**config.mk**
```make
export PLATFORM = ihp-sg13g2
export DESIGN_NAME = logsin_arb
export DESIGN_NICKNAME = d
export VERILOG_FILES = /design/src/rtl/logsin_arb.sv
export SDC_FILE = /design/constraint.sdc
export NUM_CORES = 1
export LEC_CHECK = 0
export BUFFER_PORTS_ARGS = -buffer_cell sg13g2_buf_4
export CAP_MARGIN = 5
export CORE_UTILIZATION = 49
export CTS_CLUSTER_SIZE = 7
export DETAILED_ROUTE_END_ITERATION = 7
export GPL_TIMING_DRIVEN = 0
export PLACE_DENSITY = 0.79
export SLEW_MARGIN = 40
export SYNTH_ARGS = -nofsm -noshare
export SYNTH_HDL_FRONTEND = slang
export SYNTH_SLANG_ARGS = --single-unit
```
**constraint.sdc**
```tcl
create_clock -name clk -period 1.9 [get_ports clk]
set_clock_uncertainty 0.05 [all_clocks]
set_input_delay 0.19 -clock clk [delete_from_list [all_inputs] [get_ports clk]]
set_output_delay 0.19 -clock clk [all_outputs]
set_load 0.01 [all_outputs]
```
**src/rtl/logsin_arb.sv**
```systemverilog
// Four-requester round-robin front end for an external log-sin table, with a fixed
// two-cycle result latency. Define LOGSIN_ARB_FIXED_PRIO_EN for fixed priority (0 highest).
module logsin_arb (
    input  logic        clk,
    input  logic        reset,
    input  logic [3:0]  req_valid,
    input  logic [39:0] req_phase,
    input  logic [39:0] req_atten,
    output logic [3:0]  req_ready,
    output logic [7:0]  lut_idx,
    input  logic [11:0] lut_value,
    output logic        rsp_valid,
    output logic [1:0]  rsp_id,
    output logic [11:0] rsp_logsin,
    output logic        rsp_sign
);

    function automatic logic [11:0] sat12(input logic [12:0] sum);
        return sum[12] ? 12'hFFF : sum[11:0];
    endfunction

    logic [9:0]  phase_a [4];
    logic [9:0]  atten_a [4];
    logic [3:0]  grant_s;
    logic [1:0]  grant_id_s;
    logic        accept_s;
    logic        hit_s;
    logic [1:0]  cand_s;
    logic [9:0]  sel_phase_s;
    logic [9:0]  sel_atten_s;

`ifndef LOGSIN_ARB_FIXED_PRIO_EN
    logic [1:0]  last_grant_q, last_grant_d;
`endif
    logic [7:0]  lut_idx_q, lut_idx_d;
    logic        s1_valid_q, s1_valid_d;
    logic [1:0]  s1_id_q, s1_id_d;
    logic        s1_sign_q, s1_sign_d;
    logic [9:0]  s1_atten_q, s1_atten_d;
    logic        s2_valid_q, s2_valid_d;
    logic [1:0]  s2_id_q, s2_id_d;
    logic        s2_sign_q, s2_sign_d;
    logic [12:0] s2_sum_q, s2_sum_d;
    logic        rsp_valid_q, rsp_valid_d;
    logic [1:0]  rsp_id_q, rsp_id_d;
    logic [11:0] rsp_logsin_q, rsp_logsin_d;
    logic        rsp_sign_q, rsp_sign_d;

    // Unpack the flat requester buses
    always_comb begin
        for (int i = 0; i < 4; i++) begin
            phase_a[i] = req_phase[10*i +: 10];
            atten_a[i] = req_atten[10*i +: 10];
        end
    end

    // Arbiter: the pipeline never stalls, so any valid requester can be granted this cycle
    always_comb begin
        grant_s    = 4'b0000;
        grant_id_s = 2'd0;
        accept_s   = 1'b0;
        hit_s      = 1'b0;
        cand_s     = 2'd0;
        for (int k = 0; k < 4; k++) begin
`ifdef LOGSIN_ARB_FIXED_PRIO_EN
            cand_s     = 2'(k);
`else
            cand_s     = last_grant_q + 2'd1 + 2'(k);
`endif
            hit_s      = ~reset & ~accept_s & req_valid[cand_s];
            grant_id_s = hit_s ? cand_s : grant_id_s;
            grant_s    = grant_s | ({3'b000, hit_s} << cand_s);
            accept_s   = accept_s | hit_s;
        end
    end

    assign sel_phase_s = phase_a[grant_id_s];
    assign sel_atten_s = atten_a[grant_id_s];

    // Pipeline next state: accept -> table lookup -> add -> saturated result
    always_comb begin
`ifndef LOGSIN_ARB_FIXED_PRIO_EN
        last_grant_d = accept_s ? grant_id_s : last_grant_q;
`endif
        lut_idx_d    = lut_idx_q;
        s1_valid_d   = accept_s;
        s1_id_d      = s1_id_q;
        s1_sign_d    = s1_sign_q;
        s1_atten_d   = s1_atten_q;
        s2_valid_d   = s1_valid_q;
        s2_id_d      = s2_id_q;
        s2_sign_d    = s2_sign_q;
        s2_sum_d     = s2_sum_q;
        rsp_valid_d  = s2_valid_q;
        rsp_id_d     = rsp_id_q;
        rsp_sign_d   = rsp_sign_q;
        rsp_logsin_d = rsp_logsin_q;

        if (accept_s) begin
            lut_idx_d  = sel_phase_s[8] ? ~sel_phase_s[7:0] : sel_phase_s[7:0];
            s1_id_d    = grant_id_s;
            s1_sign_d  = sel_phase_s[9];
            s1_atten_d = sel_atten_s;
        end else begin
            lut_idx_d  = lut_idx_q;
        end

        // lut_value is valid for the whole cycle after lut_idx is loaded
        if (s1_valid_q) begin
            s2_id_d   = s1_id_q;
            s2_sign_d = s1_sign_q;
            s2_sum_d  = {1'b0, lut_value} + {1'b0, s1_atten_q, 2'b00};
        end else begin
            s2_sum_d  = s2_sum_q;
        end

        // Result fields hold their last value between strobes
        if (s2_valid_q) begin
            rsp_id_d     = s2_id_q;
            rsp_sign_d   = s2_sign_q;
            rsp_logsin_d = sat12(s2_sum_q);
        end else begin
            rsp_logsin_d = rsp_logsin_q;
        end
    end

    // State registers
    always_ff @(posedge clk or posedge reset) begin
        if (reset) begin
`ifndef LOGSIN_ARB_FIXED_PRIO_EN
            last_grant_q <= 2'd3;
`endif
            lut_idx_q    <= 8'h00;
            s1_valid_q   <= 1'b0;
            s1_id_q      <= 2'd0;
            s1_sign_q    <= 1'b0;
            s1_atten_q   <= 10'd0;
            s2_valid_q   <= 1'b0;
            s2_id_q      <= 2'd0;
            s2_sign_q    <= 1'b0;
            s2_sum_q     <= 13'd0;
            rsp_valid_q  <= 1'b0;
            rsp_id_q     <= 2'd0;
            rsp_sign_q   <= 1'b0;
            rsp_logsin_q <= 12'h000;
        end else begin
`ifndef LOGSIN_ARB_FIXED_PRIO_EN
            last_grant_q <= last_grant_d;
`endif
            lut_idx_q    <= lut_idx_d;
            s1_valid_q   <= s1_valid_d;
            s1_id_q      <= s1_id_d;
            s1_sign_q    <= s1_sign_d;
            s1_atten_q   <= s1_atten_d;
            s2_valid_q   <= s2_valid_d;
            s2_id_q      <= s2_id_d;
            s2_sign_q    <= s2_sign_d;
            s2_sum_q     <= s2_sum_d;
            rsp_valid_q  <= rsp_valid_d;
            rsp_id_q     <= rsp_id_d;
            rsp_sign_q   <= rsp_sign_d;
            rsp_logsin_q <= rsp_logsin_d;
        end
    end

    assign req_ready  = grant_s;
    assign lut_idx    = lut_idx_q;
    assign rsp_valid  = rsp_valid_q;
    assign rsp_id     = rsp_id_q;
    assign rsp_sign   = rsp_sign_q;
    assign rsp_logsin = rsp_logsin_q;

endmodule

```
### After elaboration in Yosys (flattened, before gate mapping)

Cells that the tools add are included.

| word-level totals | value |
|---|---|
| logic and storage cells | 67 |
| bits of input ports | 98 |
| output and inout bits | 28 |
| register bits | 57 |

| cells by class | value |
|---|---|
| mux-type cells | 20 |
| bitwise gates (word level) | 19 |
| add/sub/neg operators | 5 |
| magnitude comparators | 5 |
| shifts and indexed selects | 4 |

Operator list:

| operator | number |
|---|---|
| 10-bit binary-select mux with 2-bit select | 2 |
| 10-bit two-way mux | 4 |
| 1-bit by 2-bit << shifter with 4-bit output | 4 |
| 12-bit by 12-bit adder with 13-bit output | 1 |
| 2-bit by 3-bit < comparator with 1-bit output (second input constant) | 4 |
| 12-bit two-way mux | 1 |
| 4-bit bitwise OR | 3 |
| 1-bit binary-select mux with 2-bit select | 4 |
| 2-bit two-way mux | 4 |
| 8-bit two-way mux | 1 |
| 8-bit inverter | 1 |
| 1-bit AND | 7 |
| 2-bit by 1-bit adder with 2-bit output (second input constant) | 2 |
| 2-bit adder (second input constant) | 2 |
| 1-bit two-way mux | 4 |
| 1-bit inverter | 4 |
| 3-bit >= comparator (second input constant) | 1 |
| 2-bit inverter with 3-bit output | 1 |
| 1-bit bitwise OR | 3 |

### Longest topological paths before layout

Gate-level depths: netlist of the first run.

| depth | value |
|---|---|
| depth in word-level cells | 22 |
| mapped depth | 11 |

### Worst setup path after synthesis of the first run

Ideal clock, no wire load.

| path | value |
|---|---|
| kind | in2reg |
| start | input port reset |
| end | register s1_atten_q[1] |
| path slack | -0.163 ns |
| data required time | 1.724 ns |
| library setup time | 0.126 ns |
| data arrival time | 1.886 ns |
| path buffers | 2 |
| stages | 7 |
| cells stage by stage | inv_1 -> and2_1 -> buf_1 -> buf_2 -> mux2_1 -> a22oi_1 -> o21ai_1 |

| between the ends | value |
|---|---|
| word-level cells in the longest chain between the ends | 18 |

RTL lines:

| item | RTL line | RTL |
|---|---|---|
| start, declared | 5 | `input logic reset,` |
| 1-bit inverter (*) | 70 | `hit_s = ~reset & ~accept_s & req_valid[cand_s];` |
| 1-bit AND | 70 |  |
| 1-bit inverter | 70 |  |
| 1-bit AND (2 in series) | 70 |  |
| 1-bit bitwise OR | 73 | `accept_s = accept_s \| hit_s;` |
| 1-bit inverter | 70 |  |
| 1-bit AND (2 in series) | 70 |  |
| 1-bit bitwise OR | 73 |  |
| 1-bit inverter | 70 |  |
| 1-bit AND (2 in series) | 70 |  |
| 2-bit two-way mux | 71 | `grant_id_s = hit_s ? cand_s : grant_id_s;` |
| 2-bit inverter with 3-bit output (implied by the code) | 78 | `assign sel_atten_s = atten_a[grant_id_s];` |
| 10-bit binary-select mux with 2-bit select | 78 |  |
| 10-bit two-way mux (implied by the code) (2 in series) | 78 |  |
| end signal, assigned | 154 | `s1_atten_q <= s1_atten_d;` |
| end, declared | 39 | `logic [9:0] s1_atten_q, s1_atten_d;` |

Mark *: on every way between the ends. The rest lies on a longest branch, timed or not. The select of a mux whose other input is x is not followed.
A chain may end at the register's enable or synchronous reset.

### Worst setup path after layout of the first run

| path | value |
|---|---|
| start | register last_grant_q[1] |
| end | output port req_ready[2] |

| between the ends | value |
|---|---|
| word-level cells in the longest chain between the ends | 17 |

RTL lines:

| item | RTL line | RTL |
|---|---|---|
| start, declared | 33 | `logic [1:0] last_grant_q, last_grant_d;` |
| start signal, assigned | 148 | `last_grant_q <= last_grant_d;` |
| 2-bit by 1-bit adder with 2-bit output (*) | 68 | `cand_s = last_grant_q + 2'd1 + 2'(k);` |
| parallel branches: the longest is 15 deep, another holds 2-bit by 1-bit adder with 2-bit output | -- |  |
| 4-bit bitwise OR (*) | 72 | `grant_s = grant_s \| ({3'b000, hit_s} << cand_s);` |
| end, declared | 9 | `output logic [3:0] req_ready,` |

Mark *: on every way between the ends. The select of a mux whose other input is x is not followed.

==> results of run 1 <==
## per-layer routing
metal   vias up  global-route usage  wire (um)
Metal1     1887                   -          -
Metal2     1598              0.2273       8359
Metal3       75              0.1511       7366
Metal4        0                   0        362
Metal5        -                   0          0
## timing repair
item	in CTS	in global routing
pin swaps	0	8
gates resized for setup	9	19
setup buffers	0	6
hold endpoints to repair	2	0
hold buffers	2	0
endpoints found under the setup margin	20	22
## state kept, by name, indices dropped and copies added (netlist names)
register / flops
last_grant_q: 2
lut_idx: 8
rsp_id: 2
rsp_logsin: 12
rsp_sign: 1
rsp_valid: 1
rsp_valid_d: 1
s1_atten_q: 10
s1_id_q: 2
s1_sign_q: 1
s1_valid_q: 1
s2_id_q: 2
s2_sign_q: 1
s2_sum_q: 13
## cells in the mapped netlist
library cell  number
a21o_1             7
a21oi_1           22
a21oi_2            1
a221oi_1           6
a22oi_1           18
and2_1            22
buf_1             27
buf_2              5
buf_4              3
buf_8              7
dfrbpq_1          57
inv_1             18
mux2_1            27
mux4_1             8
nand2_1           25
nand2b_1           2
nand3_1            5
nand4_1            3
nor2_1            13
nor2b_1            7
nor3_1             3
nor4_1             3
nor4_2             1
o21ai_1           66
or2_1              5
or2_2              4
or3_1              2
or3_2              5
or4_1              1
or4_2              1
xnor2_1           44
xor2_1             6
## power breakdown
part,internal (mW),total [mW],switching (mW)
clock,0.643,0.998,0.355
combinational,0.857,1.51,0.653
sequential,2.10,2.26,0.156
## area by class of cell
type | count | share of cell area
flip-flops and latches | 57 | 0.2931
repair buffers | 158 | 0.2179
multi-input cells | 307 | 0.3849
clock buffers | 17 | 0.04113
clock inverters | 7 | 0.003999
inverters | 18 | 0.01066
plain buffers | 41 | 0.04837
## cell families (layout without fill, tap and decap cells)
kind of cell              Yosys count  count (layout)
AOI/OAI and AO/OA                 120             120
xor gates and xnor gates           50              50
muxes                              35              35
and+or+nand+nor                   102             102
DFF                                57              57
buffers and inverters              60             241
## final timing paths
check                                     start  slack [ns]  cells past startpoint              end
worst min-delay path               req_atten[7]        0.02                      3    s1_atten_q[7]
worst min register to register      rsp_valid_d        0.16                      0        rsp_valid
worst max register to register  last_grant_q[1]        0.11                     14       lut_idx[1]
min in group asynchronous                 reset        0.27                      4  last_grant_q[0]
max in group asynchronous                 reset        0.99                      6         rsp_sign
worst max-delay path            last_grant_q[1]        0.05                     11     req_ready[2]
## worst register-to-register path, delay by kind of cell (launching register included)
kind | cells | stage delay (ns)
buffers and inverters | 6 | 0.67
AO/OA/AOI/OAI | 4 | 0.36
multiplexers | 2 | 0.28
flip-flops | 1 | 0.17
AND/OR/NAND/NOR | 2 | 0.15
## through the flow
| stage | area (sq um) | worst slack, ns |
|---|---|---|
| after floorplan | 6982 | 0.3277 |
| after global placement | 8637 | -0.01019 |
| after detailed placement | 8898 | -0.3045 |
| after CTS | 9384 | 0.003433 |
| after global routing | 9527 | -0.03436 |
| final | 9527 | 0.05333 |
==> flow_metrics.py, run 1 <==
metrics = {
    "route": {
        "viasPerCell": 5.884,
        "drt-pass1-iter-count": 4,
        "antenna_left": 0,
        "drc": 0,
        "post_drt_wl_per_cell_um": 26.59,
        "first_iter_violations": 243,
        "routed-via-count": 3560,
        "wl_mm": 16.09,
    },
    "finish": {
        "nets": 698,
        "final_util": 0.6830,
        "drive_gt1_frac": 0.2926,
        "nFillCells": 664,
        "synthToLayoutAreaGrowth_pct": 36.50,
        "final_common_cell": "buf_4",
        "num_antenna_cells": 0,
        "final_cell_mix": "120 x buf_4, 66 x o21ai_1, 58 x buf_1, 57 x dfrbpq_1, 44 x xnor2_1",
        "final-instance-count-excl-fill": 605,
        "seqCellArea_sq_mm": 0.002792,
        "multi_input_area_sq_mm": 0.003667,
    },
    "die": {
        "tap_cells": 0,
        "ioPinCount": 126,
        "die_h_um": 154.4,
        "initial_core_util": 0.5004,
        "fp-row-count": 31,
        "dieArea_sq_mm": 0.02382,
        "core_area_sq_mm": 0.01395,
        "dieWidth_um": 154.4,
    },
    "clock_tree": {
        "cts_buffer_depth": 2,
        "path_clk_slew_ns": 0.03,
        "cts_tree": "built",
        "clk_latency_ns": 0.33,
        "cts_inserted_buffers": 17,
        "h-tree-depth": 4,
        "cts.sinks": 57,
        "clockRootBuffer": "buf_4",
    },
    "worst_setup_path": {
        "cp_num_buf_inv": 3,
        "cp_top_family": "compound AO/OA/AOI/OAI gates",
        "slowest_delay_ns": 0.19,
        "cp_slowest_cell": "o21ai_1",
        "cp-start-kind": "flip-flop",
        "end_kind": "output pin",
        "arrival_ns": 1.61,
        "crit_chain": "buf_2, buf_8, and2_2, a21o_1, mux2_1, nor2_2, o21ai_1, o21ai_1, nand2_1, o21ai_1, buf_4",
        "path_common_cell": "o21ai_1",
        "crit_required_ns": 1.66,
        "path_class": "flip-flop to output pin",
        "crit_fanout": 8,
    },
    "synthesis": {
        "avgSynthCellArea_sq_um": 16.46,
        "synth_cell_type_count": 32,
        "syn-cell-area_sq_mm": 0.006980,
        "seq_area_frac_synth": 0.4001,
        "synth_comb_area_leader": "compound AO/OA/AOI/OAI gates",
        "synthMuxAreaShare": 0.1139,
        "yosys.area_share.simple": 0.1339,
        "syn_inst": 424,
        "synth_top_area_frac": 0.4001,
        "synthTopCellsByArea": "dfrbpq_1 40%, xnor2_1 9.2%, o21ai_1 8.6%",
        "synthesis.nets": 522,
        "synth_compound_area_frac": 0.1697,
        "synth_xor_area_frac": 0.1040,
        "synth_top_cell_by_area": "dfrbpq_1",
        "synth-seq-cells": 57,
        "yosys_warnings": 1,
    },
    "flow_run": {
        "maxCapViolCount": 0,
    },
    "timing": {
        "slew_headroom": 0.8964,
        "rsz0062_at_grt": "yes",
        "fmax_ghz": 0.5415,
        "post-route-min-period_ns": 1.847,
        "final_max_slew_viol_count": 0,
        "finalHoldViolCount": 0,
        "setup_viol": 0,
        "fin_crit_sh": 0.9719,
        "tightest_slew_ns": 0.2597,
        "holdWs_ns": 0.01953,
        "setup_tns_ns": 0,
        "fanout_violations": 1,
    },
    "power": {
        "power_density_mw_per_mm2": 500.2,
        "finalPower_mw": 4.766,
        "power_leakage_nw": 359.7,
        "peakVddDrop_mv": 8.142,
    },
    "place": {
        "place_congestion": 0.6223,
        "dp_hpwl_mm": 13.28,
        "port_buffers": 114,
        "placed_cells": 574,
    },
    "min_path": {
        "hp-class": "input pin to flip-flop",
    },
    "status": {
        "status": "complete, but fails checks",
        "violations": "fanout limit",
    },
    "grt": {
        "grt_first_pass_wirelength_mm": 24.80,
        "antenna_found_initial": 0,
        "grt_remaining_overflow": 0,
        "grt_start_max_net_pins": 17,
        "grt_pass1_vias": 3685,
        "grt_use_total": 0.09246,
    },
}
No activity file was read; power rests on OpenSTA's default activity.
==> inputs of run 2 (changes only) <==
--- a/config.mk
+++ b/config.mk
@@ -12,6 +12,7 @@
 export DETAILED_ROUTE_END_ITERATION = 7
 export GPL_TIMING_DRIVEN = 0
 export PLACE_DENSITY = 0.79
+export SETUP_SLACK_MARGIN = 0.1
 export SLEW_MARGIN = 40
 export SYNTH_ARGS = -nofsm -noshare
 export SYNTH_HDL_FRONTEND = slang
==> run 2 against run 1 <==
Against the previous run:
- the run still ends with fanout limit unresolved
- design area increased by 1.7%
- final cell count increased by 1.5%
- setup slack better by 0.050 ns
- fmax up 2.8%
- wire length grew 2.5%
- die area did not move
- first-iteration DRC count is 5.8% higher
- register-to-register slack gained 0.07 ns
- sequential power hardly changed
- combinational power up 5%
- via count grew 2.5%
==> flow_metrics.py, run 2 (same netlist as run 1, synthesis figures left out) <==
metrics = {
    "die": {
        "tap_cells": 0,
        "ioPinCount": 126,
        "fp-row-count": 31,
        "initial_core_util": 0.5004,
        "dieArea_sq_mm": 0.02382,
        "dieWidth_um": 154.4,
        "core_area_sq_mm": 0.01395,
        "die_h_um": 154.4,
    },
    "route": {
        "drt-pass1-iter-count": 4,
        "viasPerCell": 5.943,
        "wl_metal3_mm": 7.450,
        "dr_wl_metal4_um": 535,
        "post_drt_wl_per_cell_um": 26.85,
        "drc": 0,
        "wl_mm": 16.49,
        "first_iter_violations": 257,
        "antenna_left": 0,
        "routed-via-count": 3649,
        "wl_metal2_mm": 8.499,
    },
    "finish": {
        "num_antenna_cells": 0,
        "largest_reg_flops": 13,
        "synthToLayoutAreaGrowth_pct": 38.78,
        "nets": 707,
        "drive_gt1_frac": 0.3029,
        "multi_input_area_sq_mm": 0.003676,
        "nFillCells": 656,
        "seqCellArea_sq_mm": 0.002794,
        "final_common_cell": "buf_4",
        "regMostFlops": "s2_sum_q",
        "final_cell_mix": "120 x buf_4, 66 x o21ai_1, 61 x buf_1, 56 x dfrbpq_1, 44 x xnor2_1",
    },
    "timing": {
        "finalHoldViolCount": 0,
        "setup_tns_ns": 0,
        "fmax_ghz": 0.5566,
        "final_max_slew_viol_count": 0,
        "fin_crit_sh": 0.9456,
        "slew_headroom": 0.8957,
        "tightest_slew_ns": 0.2614,
        "holdWs_ns": 0.01587,
        "rsz0062_at_grt": "yes",
        "setup_viol": 0,
        "post-route-min-period_ns": 1.797,
        "fanout_violations": 1,
    },
    "grt": {
        "grt_pass1_vias": 3690,
        "grt_use_total": 0.09271,
        "grt_first_pass_wirelength_mm": 24.87,
        "grt_remaining_overflow": 0,
        "antenna_found_initial": 0,
        "grt_start_max_net_pins": 17,
    },
    "worst_setup_path": {
        "crit_fanout": 7,
        "path_class": "flip-flop to output pin",
        "arrival_ns": 1.56,
        "crit_required_ns": 1.66,
        "cp-start-kind": "flip-flop",
        "end_kind": "output pin",
        "reg2regPathDepth": 14,
    },
    "flow_run": {
        "maxCapViolCount": 0,
    },
    "power": {
        "finalPower_mw": 4.841,
        "peakVddDrop_mv": 8.143,
        "power_density_mw_per_mm2": 499.7,
        "power_leakage_nw": 352.7,
    },
    "clock_tree": {
        "path_clk_slew_ns": 0.03,
        "clockRootBuffer": "buf_4",
        "cts_tree": "built",
        "cts_inserted_buffers": 17,
        "clk_latency_ns": 0.33,
        "h-tree-depth": 4,
        "cts_buffer_depth": 2,
        "cts.sinks": 57,
    },
    "min_path": {
        "min_path_cells": 3,
        "hp-class": "input pin to flip-flop",
    },
    "status": {
        "status": "complete, but fails checks",
        "violations": "fanout limit",
    },
    "place": {
        "place_congestion": 0.6223,
        "dp_hpwl_mm": 13.28,
        "port_buffers": 114,
    },
}
run 2: layout make-up:
cell class | instances | area share
Timing Repair Buffer | 166 | 0.2255
Multi-Input combinational cell | 307 | 0.3795
Sequential cell | 57 | 0.2884
Clock buffer | 17 | 0.04046
Inverter | 18 | 0.01049
Buffer | 42 | 0.05170
Clock inverter | 7 | 0.003933
run 2: stage by stage:
step / utilization / setup slack [ns] / instances / area (sq um)
after floorplan: - / 0.3277 / 424 / 6982
after global placement: 0.6191 / -0.01019 / 538 / 8637
after detailed placement: 0.6379 / -0.3045 / 574 / 8898
after CTS: 0.6770 / 0.1018 / 602 / 9444
after global routing: 0.6945 / -0.009516 / 614 / 9687
final: 0.6945 / 0.1034 / 614 / 9687
run 2: what timing repair did:
action | 4_1_cts | 5_1_grt
hold buffers | 2 | 0
endpoints found under the setup margin | 21 | 23
setup buffers | 2 | 12
resized for setup | 16 | 27
pin swaps | 5 | 12
endpoints found under the hold margin | 2 | 0
run 2: layer usage:
layer   global-route usage  vias to the layer above
Metal5                   0                        -
Metal4                   0                        2
Metal3              0.1523                      120
Metal2              0.2269                     1623
Metal1                   -                     1904
run 2: critical path, stage by stage (launching register included):
cell and delay [ns]:
dfrbpq_1 0.17, buf_2 0.08, buf_8 0.09, inv_2 0.06
a21o_1 0.13, mux2_1 0.12, nor2_2 0.05, o21ai_1 0.08
o21ai_1 0.17, nand2_1 0.08, o21ai_1 0.06, buf_4 0.12
run 2: report_power, final:
group	total [mW]	switching, mW	internal, mW
Clock	1.00	0.358	0.644
Sequential	2.26	0.155	2.10
Combinational	1.58	0.674	0.907
run 2: path summary, 6_finish.rpt:
kind,endpoint,slack [ns],start
worst min register to register,rsp_valid,0.16,rsp_valid_d
worst max register to register,s1_atten_q[2],0.18,last_grant_q[1]
min in group asynchronous,last_grant_q[0],0.27,reset
worst min-delay path,s1_atten_q[7],0.02,req_atten[7]
worst max-delay path,req_ready[2],0.10,last_grant_q[1]
max in group asynchronous,rsp_sign,1.00,reset
